This run uses the IHP SG13G2 PDK with a modified .lib file. The gates' delay, capacitance and power values were changed, so the results differ from those of the original IHP SG13G2. The other PDK files (.lef, .gds, wire RC) are unchanged.

<file path="config.mk">
export PLATFORM = ihp-sg13g2
export DESIGN_NAME = alu_seq
export DESIGN_NICKNAME = d
export VERILOG_FILES = /design/src/rtl/alu_seq.sv
export SDC_FILE = /design/constraint.sdc
export NUM_CORES = 1
export LEC_CHECK = 0
export BUFFER_PORTS_ARGS = -buffer_cell sg13g2_buf_2
export CAP_MARGIN = 10
export CORE_UTILIZATION = 63
export CTS_CLUSTER_DIAMETER = 100
export DETAILED_ROUTE_END_ITERATION = 8
export LIB_FILES = /design/modified/sg13g2_stdcell_typ_1p20V_25C.lib
export PLACE_DENSITY_LB_ADDON = 0.15
export SETUP_SLACK_MARGIN = 0.1
export SKIP_CTS_REPAIR_TIMING = 1
export SYNTH_ARGS = -nofsm -noshare
export SYNTH_HDL_FRONTEND = slang
export SYNTH_SLANG_ARGS = --single-unit
export TNS_END_PERCENT = 10
</file>
<file path="constraint.sdc">
create_clock -name clk -period 2.2 [get_ports clk]
set_input_delay 0.22 -clock clk [delete_from_list [all_inputs] [get_ports clk]]
set_output_delay 0.22 -clock clk [all_outputs]
set_load 0.03 [all_outputs]
</file>
<file path="src/rtl/alu_seq.sv">
// alu_seq: sequential ALU with two bus-loaded operand registers.
// The add, sub, logic and inc ops finish in one cycle.
// The unsigned shift-add multiply and restoring divide take WIDTH iterations.
// Handshake: start is sampled only while IDLE.
// busy is high while a mul/div iterates, and done pulses for one cycle when
// result/result_hi/flags update. No backpressure exists, so an output is
// valid exactly in the done cycle and holds until the next done.
module alu_seq #(
   parameter int WIDTH = 8
) (
   input  logic             clk,
   input  logic             rst,
   input  logic [WIDTH-1:0] din,
   input  logic             ld_a,
   input  logic             ld_b,
   input  logic [2:0]       op,
   input  logic             start,
   output logic             busy,
   output logic             done,
   output logic [WIDTH-1:0] result,
   output logic [WIDTH-1:0] result_hi,
   output logic [3:0]       flags
);

   localparam int CW = (WIDTH > 2) ? $clog2(WIDTH) : 1;

   typedef enum logic {IDLE = 1'b0, RUN = 1'b1} state_t;

   state_t state, state_next;

   logic [WIDTH-1:0] a, b;
   // Working copies taken at start, so operand loads during RUN do not disturb the op.
   logic [WIDTH-1:0] w_a, w_b;
   logic             w_div;
   // Shared iteration registers.
   // mul uses them as {hi, lo} of the product shift register.
   // div uses acc_hi as the remainder and acc_lo as the quotient/dividend.
   logic [WIDTH-1:0] acc_hi, acc_lo;
   logic [CW-1:0]    cnt;

   logic             is_multi;
   logic             last_iter;
   logic [WIDTH-1:0] sc_res;
   logic [3:0]       sc_flags;
   logic [WIDTH:0]   mul_sum;
   logic [WIDTH-1:0] mul_hi, mul_lo;
   logic [WIDTH:0]   div_shift;
   logic [WIDTH-1:0] div_diff;
   logic             div_ge;
   logic [WIDTH-1:0] it_hi, it_lo;
   logic [3:0]       mc_flags;

   assign is_multi  = (op[2:1] == 2'b11);
   assign last_iter = (cnt == CW'(WIDTH - 1));

   // Next-state logic: only mul/div leave IDLE, and RUN exits after the last iteration.
   always_comb begin
      state_next = state;
      case (state)
         IDLE: if (start && is_multi) state_next = RUN;
         RUN:  if (last_iter) state_next = IDLE;
         default: state_next = IDLE;
      endcase
   end

   // Single-cycle op result and flags {divz, ovf, zero, neg} from the registered operands.
   always_comb begin
      sc_res   = '0;
      sc_flags = '0;
      case (op)
         3'b000: begin
            sc_res      = a + b;
            sc_flags[2] = (a[WIDTH-1] == b[WIDTH-1]) && (sc_res[WIDTH-1] != a[WIDTH-1]);
         end
         3'b001: begin
            sc_res      = a - b;
            sc_flags[2] = (a[WIDTH-1] != b[WIDTH-1]) && (sc_res[WIDTH-1] != a[WIDTH-1]);
         end
         3'b010: sc_res = a & b;
         3'b011: sc_res = a | b;
         3'b100: sc_res = a ^ b;
         3'b101: begin
            sc_res      = a + 1'b1;
            sc_flags[2] = (a == {1'b0, {(WIDTH-1){1'b1}}});
         end
         default: sc_res = '0;
      endcase
      sc_flags[1] = (sc_res == '0);
      sc_flags[0] = sc_res[WIDTH-1];
   end

   // One mul/div iteration.
   // mul adds the multiplicand when the product LSB is set, then shifts right.
   // div shifts in the next dividend bit and subtracts when the divisor fits.
   always_comb begin
      mul_sum   = {1'b0, acc_hi} + (acc_lo[0] ? {1'b0, w_a} : '0);
      mul_hi    = mul_sum[WIDTH:1];
      mul_lo    = {mul_sum[0], acc_lo[WIDTH-1:1]};
      div_shift = {acc_hi, acc_lo[WIDTH-1]};
      div_ge    = (div_shift >= {1'b0, w_b});
      div_diff  = div_shift[WIDTH-1:0] - w_b;
      if (w_div) begin
         it_hi = div_ge ? div_diff : div_shift[WIDTH-1:0];
         it_lo = {acc_lo[WIDTH-2:0], div_ge};
      end else begin
         it_hi = mul_hi;
         it_lo = mul_lo;
      end
      mc_flags[3] = w_div && (w_b == '0);
      mc_flags[2] = !w_div && (it_hi != '0);
      mc_flags[1] = (it_lo == '0) && (it_hi == '0);
      mc_flags[0] = it_lo[WIDTH-1];
   end

   // State register.
   always_ff @(posedge clk) begin
      if (rst) state <= IDLE;
      else     state <= state_next;
   end

   // Operand loads, op launch, iteration and output registers.
   always_ff @(posedge clk) begin
      if (rst) begin
         a         <= '0;
         b         <= '0;
         w_a       <= '0;
         w_b       <= '0;
         w_div     <= 1'b0;
         acc_hi    <= '0;
         acc_lo    <= '0;
         cnt       <= '0;
         busy      <= 1'b0;
         done      <= 1'b0;
         result    <= '0;
         result_hi <= '0;
         flags     <= '0;
      end else begin
         if (ld_a) a <= din;
         if (ld_b) b <= din;
         done <= 1'b0;
         case (state)
            IDLE: begin
               if (start) begin
                  if (is_multi) begin
                     w_a    <= a;
                     w_b    <= b;
                     w_div  <= op[0];
                     acc_hi <= '0;
                     acc_lo <= op[0] ? a : b;
                     cnt    <= '0;
                     busy   <= 1'b1;
                  end else begin
                     result    <= sc_res;
                     result_hi <= '0;
                     flags     <= sc_flags;
                     done      <= 1'b1;
                  end
               end
            end
            RUN: begin
               acc_hi <= it_hi;
               acc_lo <= it_lo;
               cnt    <= cnt + 1'b1;
               if (last_iter) begin
                  result    <= it_lo;
                  result_hi <= it_hi;
                  flags     <= mc_flags;
                  done      <= 1'b1;
                  busy      <= 1'b0;
               end
            end
            default: busy <= 1'b0;
         endcase
      end
   end

endmodule

</file>
<file path="ihp-sg13g2_excerpts/config.mk">
# Excerpt of ihp-sg13g2/config.mk
# A value set with ?= is a default, which the design's own settings replace.
export DONT_USE_CELLS += \
sg13g2_lgcp_1 \
sg13g2_sighold \
sg13g2_slgcp_1 \
sg13g2_dfrbp_2
export CORE_MARGIN ?= 17.5
export PLACE_DENSITY ?= 0.65
export MIN_ROUTING_LAYER    ?= Metal2
export MAX_ROUTING_LAYER    ?= Metal5
</file>
<file path="ihp-sg13g2_excerpts/tech.lef">
# Excerpt of ihp-sg13g2/lef/sg13g2_tech.lef
LAYER Metal1
  TYPE ROUTING ;
  DIRECTION HORIZONTAL ;
  PITCH 0.42 ;
  WIDTH 0.16 ;
END Metal1
LAYER Metal2
  TYPE ROUTING ;
  DIRECTION VERTICAL ;
  PITCH 0.48 ;
  WIDTH 0.20 ;
END Metal2
LAYER Metal3
  TYPE ROUTING ;
  DIRECTION HORIZONTAL ;
  PITCH 0.42 ;
  WIDTH 0.20 ;
END Metal3
LAYER Metal4
  TYPE ROUTING ;
  DIRECTION VERTICAL ;
  PITCH 0.48 ;
  WIDTH 0.20 ;
END Metal4
LAYER Metal5
  TYPE ROUTING ;
  DIRECTION HORIZONTAL ;
  PITCH 0.42 ;
  WIDTH 0.20 ;
END Metal5
# Excerpt of ihp-sg13g2/lef/sg13g2_stdcell.lef
SITE CoreSite
  CLASS CORE ;
  SIZE 0.48 BY 3.78 ;
END CoreSite
</file>
<file path="ihp-sg13g2_excerpts/setRC.tcl">
# Excerpt of ihp-sg13g2/setRC.tcl
# Resistance in kohm and capacitance in pF, per um of wire. Final timing uses extracted values instead.
set_layer_rc -layer Metal2 -resistance 2.53519E-03 -capacitance 1.69121E-04
set_layer_rc -layer Metal3 -resistance 1.54329E-03 -capacitance 1.82832E-04
set_layer_rc -layer Metal4 -resistance 6.31424E-04 -capacitance 1.66454E-04
set_layer_rc -layer Metal5 -resistance 6.84051E-04 -capacitance 8.57431E-05
set_wire_rc -signal -resistance 2.07259E-03 -capacitance 1.73072E-04
set_wire_rc -clock -resistance 2.48603E-03 -capacitance 1.44812E-04
</file>
<file path="ihp-sg13g2_excerpts/modified/cells.lib">
/* modified .lib (not the original values) */
/* An excerpt, not the whole library; the values are the modified ones that the flow read. Cells:
   for some kinds of gate, the type with the most total area after synthesis of the first run. Some
   cells of the worst setup path after synthesis of the first run are included. Delay tables are
   given for some arcs of that path, cut to the rows and columns near its slews and loads. Of an
   arc's conditions, only those that set its delay on the path are kept. Further tables are
   examples, with their first few index points only. Other cells, attributes and tables are omitted.
   */
/* /design/modified/sg13g2_stdcell_typ_1p20V_25C.lib (modified) */
library (sg13g2_stdcell_typ_1p20V_25C) {
  delay_model : table_lookup;
  capacitive_load_unit (1,pf);
  leakage_power_unit : "1pW";
  time_unit : "1ns";
  voltage_unit : "1V";
  input_threshold_pct_fall : 50;
  input_threshold_pct_rise : 50;
  nom_voltage : 1.2;
  output_threshold_pct_fall : 50;
  output_threshold_pct_rise : 50;
  slew_lower_threshold_pct_fall : 20;
  slew_lower_threshold_pct_rise : 20;
  slew_upper_threshold_pct_fall : 80;
  slew_upper_threshold_pct_rise : 80;
  power_lut_template (POWER_7x7ds1) {
    variable_1 : input_transition_time;
    variable_2 : total_output_net_capacitance;
  }
  lu_table_template (TIMING_DELAY_7x7ds1) {
    variable_1 : input_net_transition;
    variable_2 : total_output_net_capacitance;
  }
  power_lut_template (passive_POWER_7x1ds1) {
    variable_1 : input_transition_time;
  }
  cell (sg13g2_a21o_1) {
    area : 12.7008;
    pin (X) {
      direction : "output";
      function : "((A1*A2)+B1)";
      timing () {
        related_pin : "A1";
        timing_sense : positive_unate;
        timing_type : combinational;
        when : "!B1";
        cell_rise (TIMING_DELAY_7x7ds1) {
          index_1 ("0.0966, 0.174");
          index_2 ("0.001, 0.0234");
          values ( \
            "0.100313, 0.161215", \
            "0.122178, 0.184045" \
          );
        }
      }
    }
    pin (A1) {
      direction : "input";
      capacitance : 0.00369591;
    }
    pin (A2) {
      direction : "input";
      capacitance : 0.00381798;
    }
    pin (B1) {
      direction : "input";
      capacitance : 0.00357902;
    }
  }
  cell (sg13g2_a21oi_1) {
    area : 9.072;
    cell_leakage_power : 66.3967;
    pin (Y) {
      direction : "output";
      function : "!((A1*A2)+B1)";
      internal_power () {
        related_pin : "B1";
        rise_power (POWER_7x7ds1) {
          index_1 ("0.0186, 0.0966");
          index_2 ("0.001, 0.0234, 0.039");
          values ( \
            "0.00213864, 0.00256534, 0.00252598", \
            "0.00208195, 0.00232801, 0.00237381" \
          );
        }
      }
    }
    pin (A1) {
      direction : "input";
      capacitance : 0.00409893;
    }
    pin (A2) {
      direction : "input";
      capacitance : 0.00414731;
    }
    pin (B1) {
      direction : "input";
      capacitance : 0.00391447;
    }
  }
  cell (sg13g2_and2_1) {
    area : 9.072;
    cell_leakage_power : 81.1899;
    pin (X) {
      direction : "output";
      function : "(A*B)";
    }
    pin (A) {
      direction : "input";
      capacitance : 0.00330533;
    }
    pin (B) {
      direction : "input";
      capacitance : 0.00329696;
    }
  }
  cell (sg13g2_and4_1) {
    area : 14.5152;
    pin (X) {
      direction : "output";
      function : "(A*B*C*D)";
      timing () {
        related_pin : "A";
        timing_sense : positive_unate;
        timing_type : combinational;
        cell_rise (TIMING_DELAY_7x7ds1) {
          index_1 ("0.0966, 0.174, 0.3294");
          index_2 ("0.001, 0.0234");
          values ( \
            "0.138106, 0.218316", \
            "0.161688, 0.242779", \
            "0.197292, 0.280316" \
          );
        }
      }
    }
    pin (A) {
      direction : "input";
      capacitance : 0.0030807;
    }
    pin (B) {
      direction : "input";
      capacitance : 0.00324453;
    }
    pin (C) {
      direction : "input";
      capacitance : 0.00323855;
    }
    pin (D) {
      direction : "input";
      capacitance : 0.00324889;
    }
  }
  cell (sg13g2_buf_1) {
    area : 7.2576;
    cell_leakage_power : 61.7775;
    pin (X) {
      direction : "output";
      function : "A";
    }
    pin (A) {
      direction : "input";
      capacitance : 0.00212759;
    }
  }
  cell (sg13g2_buf_4) {
    area : 14.5152;
    pin (X) {
      direction : "output";
      function : "A";
      timing () {
        related_pin : "A";
        timing_sense : positive_unate;
        timing_type : combinational;
        cell_fall (TIMING_DELAY_7x7ds1) {
          index_1 ("0.0966, 0.174");
          index_2 ("0.001, 0.0936");
          values ( \
            "0.0688931, 0.113888", \
            "0.0859222, 0.132356" \
          );
        }
      }
    }
    pin (A) {
      direction : "input";
      capacitance : 0.00348002;
    }
  }
  cell (sg13g2_dfrbpq_1) {
    area : 48.9888;
    cell_leakage_power : 321.625;
    pin (Q) {
      direction : "output";
      function : "IQ";
      timing () {
        related_pin : "CLK";
        timing_sense : non_unate;
        timing_type : rising_edge;
        cell_rise (TIMING_DELAY_7x7ds1) {
          index_1 ("0.0186, 0.0966");
          index_2 ("0.001, 0.0234");
          values ( \
            "0.126613, 0.17946", \
            "0.157045, 0.210359" \
          );
        }
      }
    }
    pin (CLK) {
      direction : "input";
      capacitance : 0.00329592;
      internal_power () {
        rise_power (passive_POWER_7x1ds1) {
          index_1 ("0.0186, 0.0966, 0.174");
          values ( \
            "0.0148027, 0.0142851, 0.0143204" \
          );
        }
      }
    }
    pin (D) {
      direction : "input";
      capacitance : 0.00168935;
    }
    pin (RESET_B) {
      direction : "input";
      capacitance : 0.00605313;
    }
    ff (IQ,IQN) {
      clear : "RESET_B'";
      clocked_on : "CLK";
      next_state : "D";
    }
  }
  cell (sg13g2_inv_1) {
    area : 5.4432;
    cell_leakage_power : 33.3917;
    pin (Y) {
      direction : "output";
      function : "!(A)";
      timing () {
        related_pin : "A";
        timing_sense : negative_unate;
        timing_type : combinational;
        cell_rise (TIMING_DELAY_7x7ds1) {
          index_1 ("0.0186, 0.0966");
          index_2 ("0.001, 0.0234, 0.039");
          values ( \
            "0.0170687, 0.0704644, 0.106354", \
            "0.0330617, 0.105725, 0.143044" \
          );
        }
      }
    }
    pin (A) {
      direction : "input";
      capacitance : 0.00289612;
    }
  }
  cell (sg13g2_mux2_1) {
    area : 18.144;
    cell_leakage_power : 234.022;
    pin (X) {
      direction : "output";
      function : "(!S*A0)+(S*A1)";
      timing () {
        related_pin : "A0";
        timing_sense : positive_unate;
        timing_type : combinational;
        cell_rise (TIMING_DELAY_7x7ds1) {
          index_1 ("0.0186, 0.0966, 0.174");
          index_2 ("0.001, 0.0234");
          values ( \
            "0.0528785, 0.100146", \
            "0.0766482, 0.124138", \
            "0.0928234, 0.140911" \
          );
        }
      }
    }
    pin (A0) {
      direction : "input";
      capacitance : 0.00297519;
    }
    pin (A1) {
      direction : "input";
      capacitance : 0.00308653;
    }
    pin (S) {
      direction : "input";
      capacitance : 0.00540383;
    }
  }
  cell (sg13g2_nand2_1) {
    area : 7.2576;
    cell_leakage_power : 58.4968;
    pin (Y) {
      direction : "output";
      function : "!(A*B)";
      internal_power () {
        related_pin : "B";
        rise_power (POWER_7x7ds1) {
          index_1 ("0.0186, 0.0966, 0.174");
          index_2 ("0.001, 0.0234, 0.039");
          values ( \
            "0.00230178, 0.00247588, 0.00244675", \
            "0.00212177, 0.00231524, 0.00232138", \
            "0.00225905, 0.00224248, 0.00228626" \
          );
        }
      }
    }
    pin (A) {
      direction : "input";
      capacitance : 0.00308795;
    }
    pin (B) {
      direction : "input";
      capacitance : 0.00318659;
    }
  }
  cell (sg13g2_nand2b_2) {
    area : 14.5152;
    pin (Y) {
      direction : "output";
      function : "!(!A_N*B)";
      timing () {
        related_pin : "A_N";
        timing_sense : positive_unate;
        timing_type : combinational;
        cell_rise (TIMING_DELAY_7x7ds1) {
          index_1 ("0.0186, 0.0966");
          index_2 ("0.001, 0.0468");
          values ( \
            "0.0787645, 0.158027", \
            "0.124484, 0.204476" \
          );
        }
      }
    }
    pin (A_N) {
      direction : "input";
      capacitance : 0.00235366;
    }
    pin (B) {
      direction : "input";
      capacitance : 0.00600876;
    }
  }
  cell (sg13g2_nand4_1) {
    area : 10.8864;
    pin (Y) {
      direction : "output";
      function : "!(A*B*C*D)";
      timing () {
        related_pin : "C";
        timing_sense : negative_unate;
        timing_type : combinational;
        cell_fall (TIMING_DELAY_7x7ds1) {
          index_1 ("0.0186, 0.0966");
          index_2 ("0.001, 0.0234");
          values ( \
            "0.0918601, 0.298252", \
            "0.121614, 0.333038" \
          );
        }
      }
    }
    pin (A) {
      direction : "input";
      capacitance : 0.003072;
    }
    pin (B) {
      direction : "input";
      capacitance : 0.00322106;
    }
    pin (C) {
      direction : "input";
      capacitance : 0.0032411;
    }
    pin (D) {
      direction : "input";
      capacitance : 0.00320929;
    }
  }
  cell (sg13g2_nor2_1) {
    area : 7.2576;
    cell_leakage_power : 77.1189;
    pin (Y) {
      direction : "output";
      function : "!(A+B)";
    }
    pin (A) {
      direction : "input";
      capacitance : 0.00349678;
    }
    pin (B) {
      direction : "input";
      capacitance : 0.00335692;
    }
  }
  cell (sg13g2_nor4_2) {
    area : 21.7728;
    pin (Y) {
      direction : "output";
      function : "!(A+B+C+D)";
      timing () {
        related_pin : "D";
        timing_sense : negative_unate;
        timing_type : combinational;
        cell_rise (TIMING_DELAY_7x7ds1) {
          index_1 ("0.0186, 0.0966");
          index_2 ("0.001, 0.0468, 0.078");
          values ( \
            "0.0709831, 0.387502, 0.598073", \
            "0.0986524, 0.416705, 0.62809" \
          );
        }
      }
    }
    pin (A) {
      direction : "input";
      capacitance : 0.00662271;
    }
    pin (B) {
      direction : "input";
      capacitance : 0.00657473;
    }
    pin (C) {
      direction : "input";
      capacitance : 0.00652287;
    }
    pin (D) {
      direction : "input";
      capacitance : 0.00636407;
    }
  }
  cell (sg13g2_o21ai_1) {
    area : 9.072;
    cell_leakage_power : 121.574;
    pin (Y) {
      direction : "output";
      function : "!((A1+A2)*B1)";
      timing () {
        related_pin : "A1";
        timing_sense : negative_unate;
        timing_type : combinational;
        cell_rise (TIMING_DELAY_7x7ds1) {
          index_1 ("0.0186, 0.0966, 0.174");
          index_2 ("0.001, 0.0234");
          values ( \
            "0.0441154, 0.147594", \
            "0.0629299, 0.168981", \
            "0.0751634, 0.187285" \
          );
        }
      }
    }
    pin (A1) {
      direction : "input";
      capacitance : 0.00364127;
    }
    pin (A2) {
      direction : "input";
      capacitance : 0.00360785;
    }
    pin (B1) {
      direction : "input";
      capacitance : 0.0034664;
    }
  }
  cell (sg13g2_or2_1) {
    area : 9.072;
    cell_leakage_power : 81.5754;
    pin (X) {
      direction : "output";
      function : "(A+B)";
      timing () {
        related_pin : "A";
        timing_sense : positive_unate;
        timing_type : combinational;
        cell_rise (TIMING_DELAY_7x7ds1) {
          index_1 ("0.0186, 0.0966, 0.174");
          index_2 ("0.001, 0.0234, 0.039");
          values ( \
            "0.054112, 0.117447, 0.159143", \
            "0.0897892, 0.153627, 0.195373", \
            "0.112797, 0.177469, 0.219177" \
          );
        }
      }
    }
    pin (A) {
      direction : "input";
      capacitance : 0.00249344;
    }
    pin (B) {
      direction : "input";
      capacitance : 0.00232009;
    }
  }
  cell (sg13g2_tiehi) {
    area : 7.2576;
    cell_leakage_power : 30.775;
    pin (L_HI) {
      direction : "output";
      function : "1";
    }
  }
  cell (sg13g2_xnor2_1) {
    area : 14.5152;
    cell_leakage_power : 153.866;
    pin (Y) {
      direction : "output";
      function : "!(A^B)";
      timing () {
        related_pin : "A";
        timing_sense : non_unate;
        timing_type : combinational;
        cell_rise (TIMING_DELAY_7x7ds1) {
          index_1 ("0.0186, 0.0966");
          index_2 ("0.001, 0.0234");
          values ( \
            "0.0435169, 0.149132", \
            "0.0655502, 0.174866" \
          );
        }
      }
    }
    pin (A) {
      direction : "input";
      capacitance : 0.0075332;
    }
    pin (B) {
      direction : "input";
      capacitance : 0.00681834;
    }
  }
}
</file>
Results with the modified .lib:
# Word level (Yosys, flattened, before mapping)

Cells that the tools add are included.

Flip-flop bits (word level): 75
Bits of input ports: 16
Output and inout bits: 22
Logic and storage cells: 97

Add/sub/neg operators: 6
Magnitude comparators: 1
Equality and inequality tests: 16
Multiplexer cells: 39
Bitwise operators: 4
Reductions and logical operators: 17

Operators with widths:

| kind                  | count |
|---|---|
| $mux W8               | 15 |
| $pmux W8 S2           | 4 |
| $pmux W8 S6           | 1 |
| $logic_not A8 Y1      | 4 |
| $sub A8 B8 Y8         | 2 |
| $mux W4               | 3 |
| $add A8 B8 Y9         | 1 |
| $eq A3 B3 Y1 const B  | 3 |
| $ge A9 B8 Y1          | 1 |
| $reduce_and A3 Y1     | 3 |
| $add A8 B1 Y8 const B | 1 |
| $add A8 B8 Y8         | 1 |
| $and A8 B8 Y8         | 1 |
| $eq A8 B7 Y1 const B  | 1 |
| $mux W1               | 8 |
| $or A8 B8 Y8          | 1 |
| $pmux W4 S2           | 1 |
| $reduce_bool A8 Y1    | 1 |
| $xor A8 B8 Y8         | 1 |
| $eq A3 B2 Y1 const B  | 2 |
| $logic_and A1 B1 Y1   | 6 |
| $mux W3               | 2 |
| $ne A2 B2 Y1 const B  | 3 |
| $pmux W1 S2           | 3 |
| 12 further kinds      | 14 |

# Longest topological paths before layout

Gate-level depths: netlist of the first run.

Depth after elaboration: 7
Mapped depth: 12
Depth with buffers taken out: 10

# Worst setup path after synthesis of the first run

Ideal clock, no wire load.

Kind: flip-flop to flip-flop
From: reg acc_lo[7]
To: reg flags[2]
Library setup time: 96 ps
Arrival: 1534 ps
Required time: 2104 ps
Setup slack: 571 ps
Cell stages (with the launch flop): 13
Path buffers: 2
Period minus slack after synthesis: 1629 ps
Cells stage by stage: dfrbpq_1 -> buf_16 -> nand2b_2 -> nand3_1 -> nand3_1 -> a21o_1 -> nand4_1 -> buf_4 -> and4_1 -> nor4_2 -> and4_1 -> nand3_1 -> a21o_1

Word-level cells in the longest chain between the ends: 7
Elaborated cells on any way between the ends: 8
Classes of those cells: add/sub (1); order compare (1); mux (4); reduce/logical (2)

RTL lines:

| what                                                 | line     | source |
|---|---|---|
| start, declared                                      | 38       | `logic [WIDTH-1:0] acc_hi, acc_lo;` |
| start signal, assigned                               | 149      | `acc_lo <= op[0] ? a : b;` |
| start signal, assigned                               | 162      | `acc_lo <= it_lo;` |
| $sub A8 B8 Y8 / $ge A9 B8 Y1 (equally long branches) | 101, 100 |  |
| $mux W8 (*)                                          | 103      | `it_hi = div_ge ? div_diff : div_shift[WIDTH-1:0];` |
| $mux W8 (*)                                          | 102      | `if (w_div) begin` |
| $reduce_bool A8 Y1 (*)                               | 110      | `mc_flags[2] = !w_div && (it_hi != '0);` |
| $logic_and A1 B1 Y1 (*)                              | 110      |  |
| $mux W4 (*)                                          | 164      | `if (last_iter) begin` |
| $pmux W4 S2 (*)                                      | 141      | `case (state)` |
| end signal, assigned                                 | 155      | `flags <= sc_flags;` |
| end signal, assigned                                 | 167      | `flags <= mc_flags;` |
| end, declared                                        | 22       | `output logic [3:0] flags` |

Mark *: on every way between the ends. The rest lies on a longest branch, timed or not. The select of a mux whose other input is x is not followed.
A chain may end at the register's enable or synchronous reset.

# Worst setup path in the final report of the first run

Same ends and word-level chain as after synthesis.

# Cells and area after synthesis of the first run, for the excerpt's cell types

Cells by type:

| cell type        | count | total area (um^2) |
|---|---|---|
| dfrbpq_1         | 74    | 3625.2 |
| nand2_1          | 147   | 1066.9 |
| a21oi_1          | 100   | 907.2 |
| o21ai_1          | 80    | 725.8 |
| buf_1            | 75    | 544.3 |
| nor2_1           | 66    | 479.0 |
| xnor2_1          | 20    | 290.3 |
| and2_1           | 28    | 254.0 |
| inv_1            | 28    | 152.4 |
| nand4_1          | 14    | 152.4 |
| mux2_1           | 7     | 127.0 |
| or2_1            | 13    | 117.9 |
| a21o_1           | 9     | 114.3 |
| and4_1           | 7     | 101.6 |
| nor4_2           | 3     | 65.3 |
| nand2b_2         | 4     | 58.1 |
| buf_4            | 3     | 43.5 |
| tiehi            | 1     | 7.3 |
| other types (22) | 219   | 2630.2 |
| all cells        | 898   | 11462.7 |

# Slew, load and delay along the worst setup path after synthesis of the first run

Ideal clock, no wire load.

Kind: flip-flop to flip-flop
Launch clock arrival: 0.0000 ns

Arcs:

| cell type | arc      | edge in and out | slew at the input (ns) | output load (pF) | cell delay (ns) | arrival at the output (ns) |
|---|---|---|---|---|---|---|
| dfrbpq_1  | CLK -> Q | rise -> rise    | 0.0000                 | 0.0163           | 0.1554          | 0.1554 |
| buf_16    | A -> X   | rise -> rise    | 0.0614                 | 0.0275           | 0.0565          | 0.2119 |
| nand2b_2  | A_N -> Y | rise -> rise    | 0.0158                 | 0.0174           | 0.1056          | 0.3175 |
| nand3_1   | C -> Y   | rise -> fall    | 0.0612                 | 0.0130           | 0.1683          | 0.4857 |
| nand3_1   | A -> Y   | fall -> rise    | 0.1516                 | 0.0151           | 0.1390          | 0.6248 |
| a21o_1    | A1 -> X  | rise -> rise    | 0.1153                 | 0.0034           | 0.1120          | 0.7368 |
| nand4_1   | C -> Y   | rise -> fall    | 0.0275                 | 0.0058           | 0.1393          | 0.8761 |
| buf_4     | A -> X   | fall -> fall    | 0.1204                 | 0.0370           | 0.0918          | 0.9679 |
| and4_1    | D -> X   | fall -> fall    | 0.0314                 | 0.0062           | 0.0920          | 1.0599 |
| nor4_2    | D -> Y   | fall -> rise    | 0.0322                 | 0.0054           | 0.1066          | 1.1665 |
| and4_1    | A -> X   | rise -> rise    | 0.1277                 | 0.0067           | 0.1680          | 1.3345 |
| nand3_1   | C -> Y   | rise -> fall    | 0.0522                 | 0.0037           | 0.0984          | 1.4329 |
| a21o_1    | A1 -> X  | fall -> fall    | 0.0793                 | 0.0017           | 0.1009          | 1.5338 |

Arrival: 1.5338 ns
Required time: 2.1044 ns
Setup slack: 0.5706 ns

Results with the modified .lib:
==> results of run 1 <==
[stage by stage]
stage               hold slack, ns  total power, mW  instance area (um2)  instances
detailed placement           0.252             3.02                11900        998
floorplan                    0.232             2.91                12000        971
global route                 0.146             4.51                12400       1025
finish                       0.160             4.40                12400       1025
CTS                          0.148             4.40                12400       1021
global placement             0.242             3.01                11900        998
[sequential cells by signal (all words and copies together) (netlist names)]
signal,count
a,8
acc_hi,8
acc_lo,8
b,8
busy,1
cnt,3
done,1
flags,4
result,7
result_hi,8
state,1
w_a,8
w_b,8
w_div,1
[routing by layer]
layer,share of wire,global-route usage
Metal2,0.50,0.322
Metal3,0.41,0.172
Metal4,0.089,0.00301
Metal5,0.0024,0
[critical path, delay by kind of cell, from the launching register on]
| kind | cells | cell delay [ns] |
|---|---|---|
| AO/OA/AOI/OAI | 4 | 0.59 |
| AND/OR/NAND/NOR | 6 | 0.85 |
| buffers and inverters | 2 | 0.21 |
| flip-flops | 1 | 0.19 |
[kinds of logic after synthesis]
group           Yosys count  share of synthesized area
simple gates            432                      0.331
compound gates          232                      0.201
buf+inv                 123                      0.102
flops                    74                      0.316
xor+xnor                 27                     0.0342
mux                       9                     0.0146
other cells               1                   0.000633
[final cells by class]
type / count / area share
clock buffers: 23 / 0.0385
inverters: 31 / 0.0140
multi-input cells: 700 / 0.536
flip-flops and latches: 74 / 0.291
tie cells: 74 / 0.0431
repair buffers: 123 / 0.0772
[worst max-delay path by stage]
| stage | end | slack [ns] | cells past startpoint |
|---|---|---|---|
| after global placement | flags[1] | 0.34 | 12 |
| after global routing | flags[2] | 0.10 | 12 |
| final | flags[2] | 0.26 | 12 |
| after CTS | flags[2] | 0.19 | 12 |
| after detailed placement | flags[2] | 0.21 | 12 |
| after floorplan | flags[2] | 0.57 | 12 |
[cells in the final DEF, fill, tap and decap left out, types with 9 or more instances in the layout]
master / Yosys / routed
and3_1: 10 / 10
nand4_1: 14 / 14
nand3_1: 37 / 37
tiehi: 1 / 74
nand2b_1: 33 / 33
a21o_1: 9 / 9
xnor2_1: 20 / 20
nor4_1: 10 / 10
nor2_1: 66 / 66
buf_2: 1 / 38
inv_1: 28 / 28
buf_1: 75 / 85
a22oi_1: 17 / 17
a21oi_1: 100 / 99
nor2b_1: 15 / 15
nor3_1: 24 / 24
nand2_1: 147 / 147
dfrbpq_1: 74 / 74
and2_1: 28 / 28
buf_8: 9 / 16
or2_1: 13 / 13
o21ai_1: 80 / 80
a221oi_1: 25 / 25
[power groups by stage]
stage                     clock network, mW  logic [mW]  registers [mW]
after floorplan                           0       0.350            2.56
after global placement                    0       0.441            2.57
after detailed placement                  0       0.452            2.57
after CTS                              1.39       0.454            2.55
after global routing                   1.45       0.507            2.55
final                                  1.38       0.467            2.55
==> flow_summary.yaml, run 1 <==
global_routing:
  grt.overflow.total: 0
  grtUsageTotal: 0.120
  grt_pass1_wl_mm: 40.7
  grt_max_degree: 17
  grt_antenna_before_repair: 0
  grt_pass1_vias: 6376
floorplan:
  dieArea_um2: 28900
  rows: 35
  floorplan.die.height_um: 170
  initial_core_util: 0.645
  fp.dieW_um: 170
  coreArea_um2: 17800
  tap_cells: 0
  io-pin-count: 38
setup_path:
  cpMostUsedCell: "nand4_1"
  r2r_slack_ns: 0.26
  crit_path_cell_trace: "nand2b_2 > a221oi_1 > a21oi_2 > a21o_1 > nand4_1 > buf_1 > buf_1 > nand4_1 > nand4_1 > and4_1 > nand3_1 > a21o_1"
  cp.arrival_ns: 2.06
  endpoint_kind: "flop"
  crit_path_start: "acc_lo[7]"
  rr_startpoint: "acc_lo[7]"
  cp_slowest_stage_delay_ns: 0.21
  rr_worst_depth: 12
  r2r-end: "flags[2]"
  slowest_stage: "a221oi_1"
  crit_type: "flop to flop"
  crit_required_ns: 2.31
  critPathMaxFanout: 7
  cp-start-kind: "flop"
final_layout:
  area_growth_pct: 8.59
  fin_util: 0.700
  antenna_cells: 0
  layout.nets: 1037
  multi_input_area_um2: 6670
  drive_above_1_share: 0.0780
  nFillCells: 924
  regArea_um2: 3630
synth:
  synth_top_area_cell: "dfrbpq_1"
  ys_ff_latch: 74
  netlist_area_um2: 11500
  syn_area_per_cell_um2: 12.8
  yosys-top-cells-area: "dfrbpq_1 32%, nand2_1 9.3%, a21oi_1 7.9%"
  synthDominantCellAreaShare: 0.316
  synth.distinct_cells: 40
  yosysSeqAreaShare: 0.316
  yosysMostFrequentCell: "nand2_1"
  synthTopCellsByCount: "147 x nand2_1, 100 x a21oi_1, 80 x o21ai_1"
  ys.warnings.count: 1
  synth-main-ff-cell: "dfrbpq_1"
  synthCells: 898
timing:
  period_share: 0.883
  fin_ws_ns: 0.258
  fmax_mhz: 515
  finalSetupViolations: 0
  final_hold_viol_count: 0
  drv_slew: 0
  tightestPinTransition_ns: 0.405
  setup_tns_ns: 0
  drv_fanout: 1
  fin_crit_ns: 1.94
  maxSlewHeadroom: 0.838
  skew_ns: 0.00836
  rsz0062_at_grt: "false"
power:
  swShare: 0.170
  power_density_nw_per_um2: 353
  ir_drop_uv: 17000
  p_leak_nw: 225
  seq_power_share: 0.580
  p_int_mw: 3.65
  power_frac_clock: 0.314
  switchingPower_uw: 749
  power_frac_comb: 0.106
clock_tree:
  clk_pin_slew_ns: 0.03
  htree_levels: 4
  clock_sinks: 74
  clk_latency_ns: 0.21
  root_buffer: "buf_4"
  numCtsBuffers: 17
  cts_tree: "built"
  clockBufferDepth: 2
route:
  vias: 6941
  antenna_left: 0
  drc: 0
  dr_wl_metal3_mm: 10.4
  wl_metal2_mm: 12.7
  viasPerCell: 6.77
  drt_first_pass_iters: 5
  post_drt_wl_per_cell_um: 24.8
  wl_metal4_mm: 2.27
  drt_wl_total_mm: 25.4
  drtIter0Drc: 646
outcome:
  violations: "max-fanout violations"
  status: "finished, violations left"
placed_design:
  gp_congestion: 0.523
  dp_hpwl_mm: 19.9
  pre_cts_ws_ns: 0.210
  io_buffers: 37
hold_path:
  hold-path-endpoint: "a[0]"
  hold_class: "input pin to flop"
  min_from: "din[0]"
  holdPathStages: 3
job:
  maxCapViolations: 0
(Power assumes the default switching activity.)
==> run 2: changes to the inputs <==
--- a/config.mk
+++ b/config.mk
@@ -7,7 +7,7 @@
 export LEC_CHECK = 0
 export BUFFER_PORTS_ARGS = -buffer_cell sg13g2_buf_2
 export CAP_MARGIN = 10
-export CORE_UTILIZATION = 63
+export CORE_UTILIZATION = 55
 export CTS_CLUSTER_DIAMETER = 100
 export DETAILED_ROUTE_END_ITERATION = 8
 export LIB_FILES = /design/modified/sg13g2_stdcell_typ_1p20V_25C.lib
Results with the modified .lib:
==> run 2 against run 1 <==
The flow still finishes with violations (max-fanout violations). Sequential power about the same. First-iteration DRC count decreased by 0.15%. Routed wire length decreased by 0.59%. Clock skew decreased by 0.0013 ns. Critical path depth unchanged. Hold slack improved by 0.029 ns. Final cell count increased by 0.39%. Via count decreased by 2.3%. Global-route usage decreased by 1.2 points. Critical path type unchanged. Critical endpoint unchanged.
==> flow_summary.yaml, run 2 (synthesis results as in run 1) <==
final_layout:
  area_growth_pct: 12.0
  final_common_cell: "nand2_1"
  fin_util: 0.637
  drive_above_1_share: 0.0787
  layout_common_cells: "147 x nand2_1, 100 x a21oi_1, 87 x buf_1"
  fin_area_um2: 12800
  layout.nets: 1041
  antenna_cells: 0
  layout.cells.non_filler: 1029
route:
  antenna_left: 0
  drt_first_pass_iters: 4
  dr_wl_metal3_mm: 10.5
  post_drt_wl_per_cell_um: 24.6
  wl_metal2_mm: 12.6
  drtIter0Drc: 645
  drc: 0
  wl_metal4_mm: 2.11
  drt_wl_total_mm: 25.3
  vias: 6781
  viasPerCell: 6.59
placed_design:
  placedCellCount: 1003
  dpl-instance-area_um2: 12000
  io_buffers: 37
  gp_congestion: 0.499
  dp_hpwl_mm: 20.0
global_routing:
  grt_max_degree: 17
  grt_pass1_wl_mm: 40.6
  grt_pass1_vias: 6402
  grt_antenna_before_repair: 0
  grtUsageTotal: 0.108
  grt.overflow.total: 0
timing:
  fin_crit_ns: 1.95
  setup_tns_ns: 0
  tightestPinTransition_ns: 0.464
  drv_slew: 0
  rsz0062_at_grt: "false"
  maxSlewHeadroom: 0.815
  finalSetupViolations: 0
  skew_ns: 0.00706
  final_hold_viol_count: 0
  drv_fanout: 1
  period_share: 0.886
  fmax_mhz: 513
hold_path:
  hold_class: "input pin to flop"
setup_path:
  cp-start-kind: "flop"
  crit_type: "flop to flop"
  endpoint_kind: "flop"
  crit_required_ns: 2.29
  critPathMaxFanout: 7
  cp.arrival_ns: 2.04
power:
  power_frac_clock: 0.427
  power_density_nw_per_um2: 410
  p_leak_nw: 294
  power_frac_comb: 0.089
  ir_drop_uv: 13700
  p_int_mw: 4.46
  swShare: 0.154
  switchingPower_uw: 811
  seq_power_share: 0.484
clock_tree:
  clk_latency_ns: 0.19
  clock_sinks: 74
  root_buffer: "buf_8"
  cts_tree: "built"
  clk_pin_slew_ns: 0.02
  clockBufferDepth: 2
  htree_levels: 4
  numCtsBuffers: 17
floorplan:
  rows: 37
  dieArea_um2: 32200
  io-pin-count: 38
  coreArea_um2: 20100
  tap_cells: 0
  initial_core_util: 0.569
  floorplan.die.height_um: 179
  fp.dieW_um: 179
job:
  maxCapViolations: 0
outcome:
  violations: "max-fanout violations"
  status: "finished, violations left"
run 2: cell types whose count changed in the layout (fill, tap and decap cells not counted):
cell	before	now
buf_1	85	87
buf_4	7	6
buf_16	0	16
a21oi_2	1	0
buf_2	38	40
buf_8	16	1
a21oi_1	99	100
run 2: critical path, cell delays in order, from the launching register on:
cell and delay, ns:
dfrbpq_1 0.21, nand2b_2 0.17, nand3_1 0.20, nand3_1 0.18
a21o_1 0.12, nand4_1 0.11, buf_1 0.10, buf_1 0.10
and4_1 0.11, nor4_2 0.13, and4_1 0.20, nand3_1 0.12
a21o_1 0.11
run 2: area by class of cell:
cell class,instances,area (um2)
tie cells,74,537
multi-input cells,700,6670
repair buffers,127,994
clock buffers,23,836
fillers,1107,7310
flip-flops and latches,74,3630
inverters,31,174
run 2: through the flow:
| step | setup WS [ns] | power [mW] | hold slack, ns |
|---|---|---|---|
| floorplan | 0.571 | 2.91 | 0.232 |
| global placement | 0.345 | 3.01 | 0.244 |
| detailed placement | 0.272 | 3.02 | 0.249 |
| CTS | 0.263 | 5.29 | 0.169 |
| global route | 0.114 | 5.40 | 0.168 |
| finish | 0.250 | 5.27 | 0.189 |
run 2: routing by layer:
layer / global-route usage / share of wire
Metal2: 0.281 / 0.50
Metal4: 0.00379 / 0.083
Metal3: 0.161 / 0.41
Metal5: 0 / 0.0029
run 2: power by group through the flow:
stage / Combinational [mW] / Sequential, mW / Clock [mW]
2_1_floorplan: 0.350 / 2.56 / 0
3_3_place_gp: 0.447 / 2.56 / 0
3_5_place_dp: 0.455 / 2.57 / 0
4_1_cts: 0.458 / 2.55 / 2.28
5_1_grt: 0.511 / 2.56 / 2.33
6_report: 0.467 / 2.55 / 2.25
run 2: worst paths after layout:
path | start | to | slack, ns | depth (start not counted)
hold reg to reg | result[2] | result[2] | 0.25 | 2
setup / recovery | acc_lo[7] | flags[2] | 0.25 | 12
hold / removal | din[7] | b[7] | 0.19 | 3
setup reg to reg | acc_lo[7] | flags[2] | 0.25 | 12
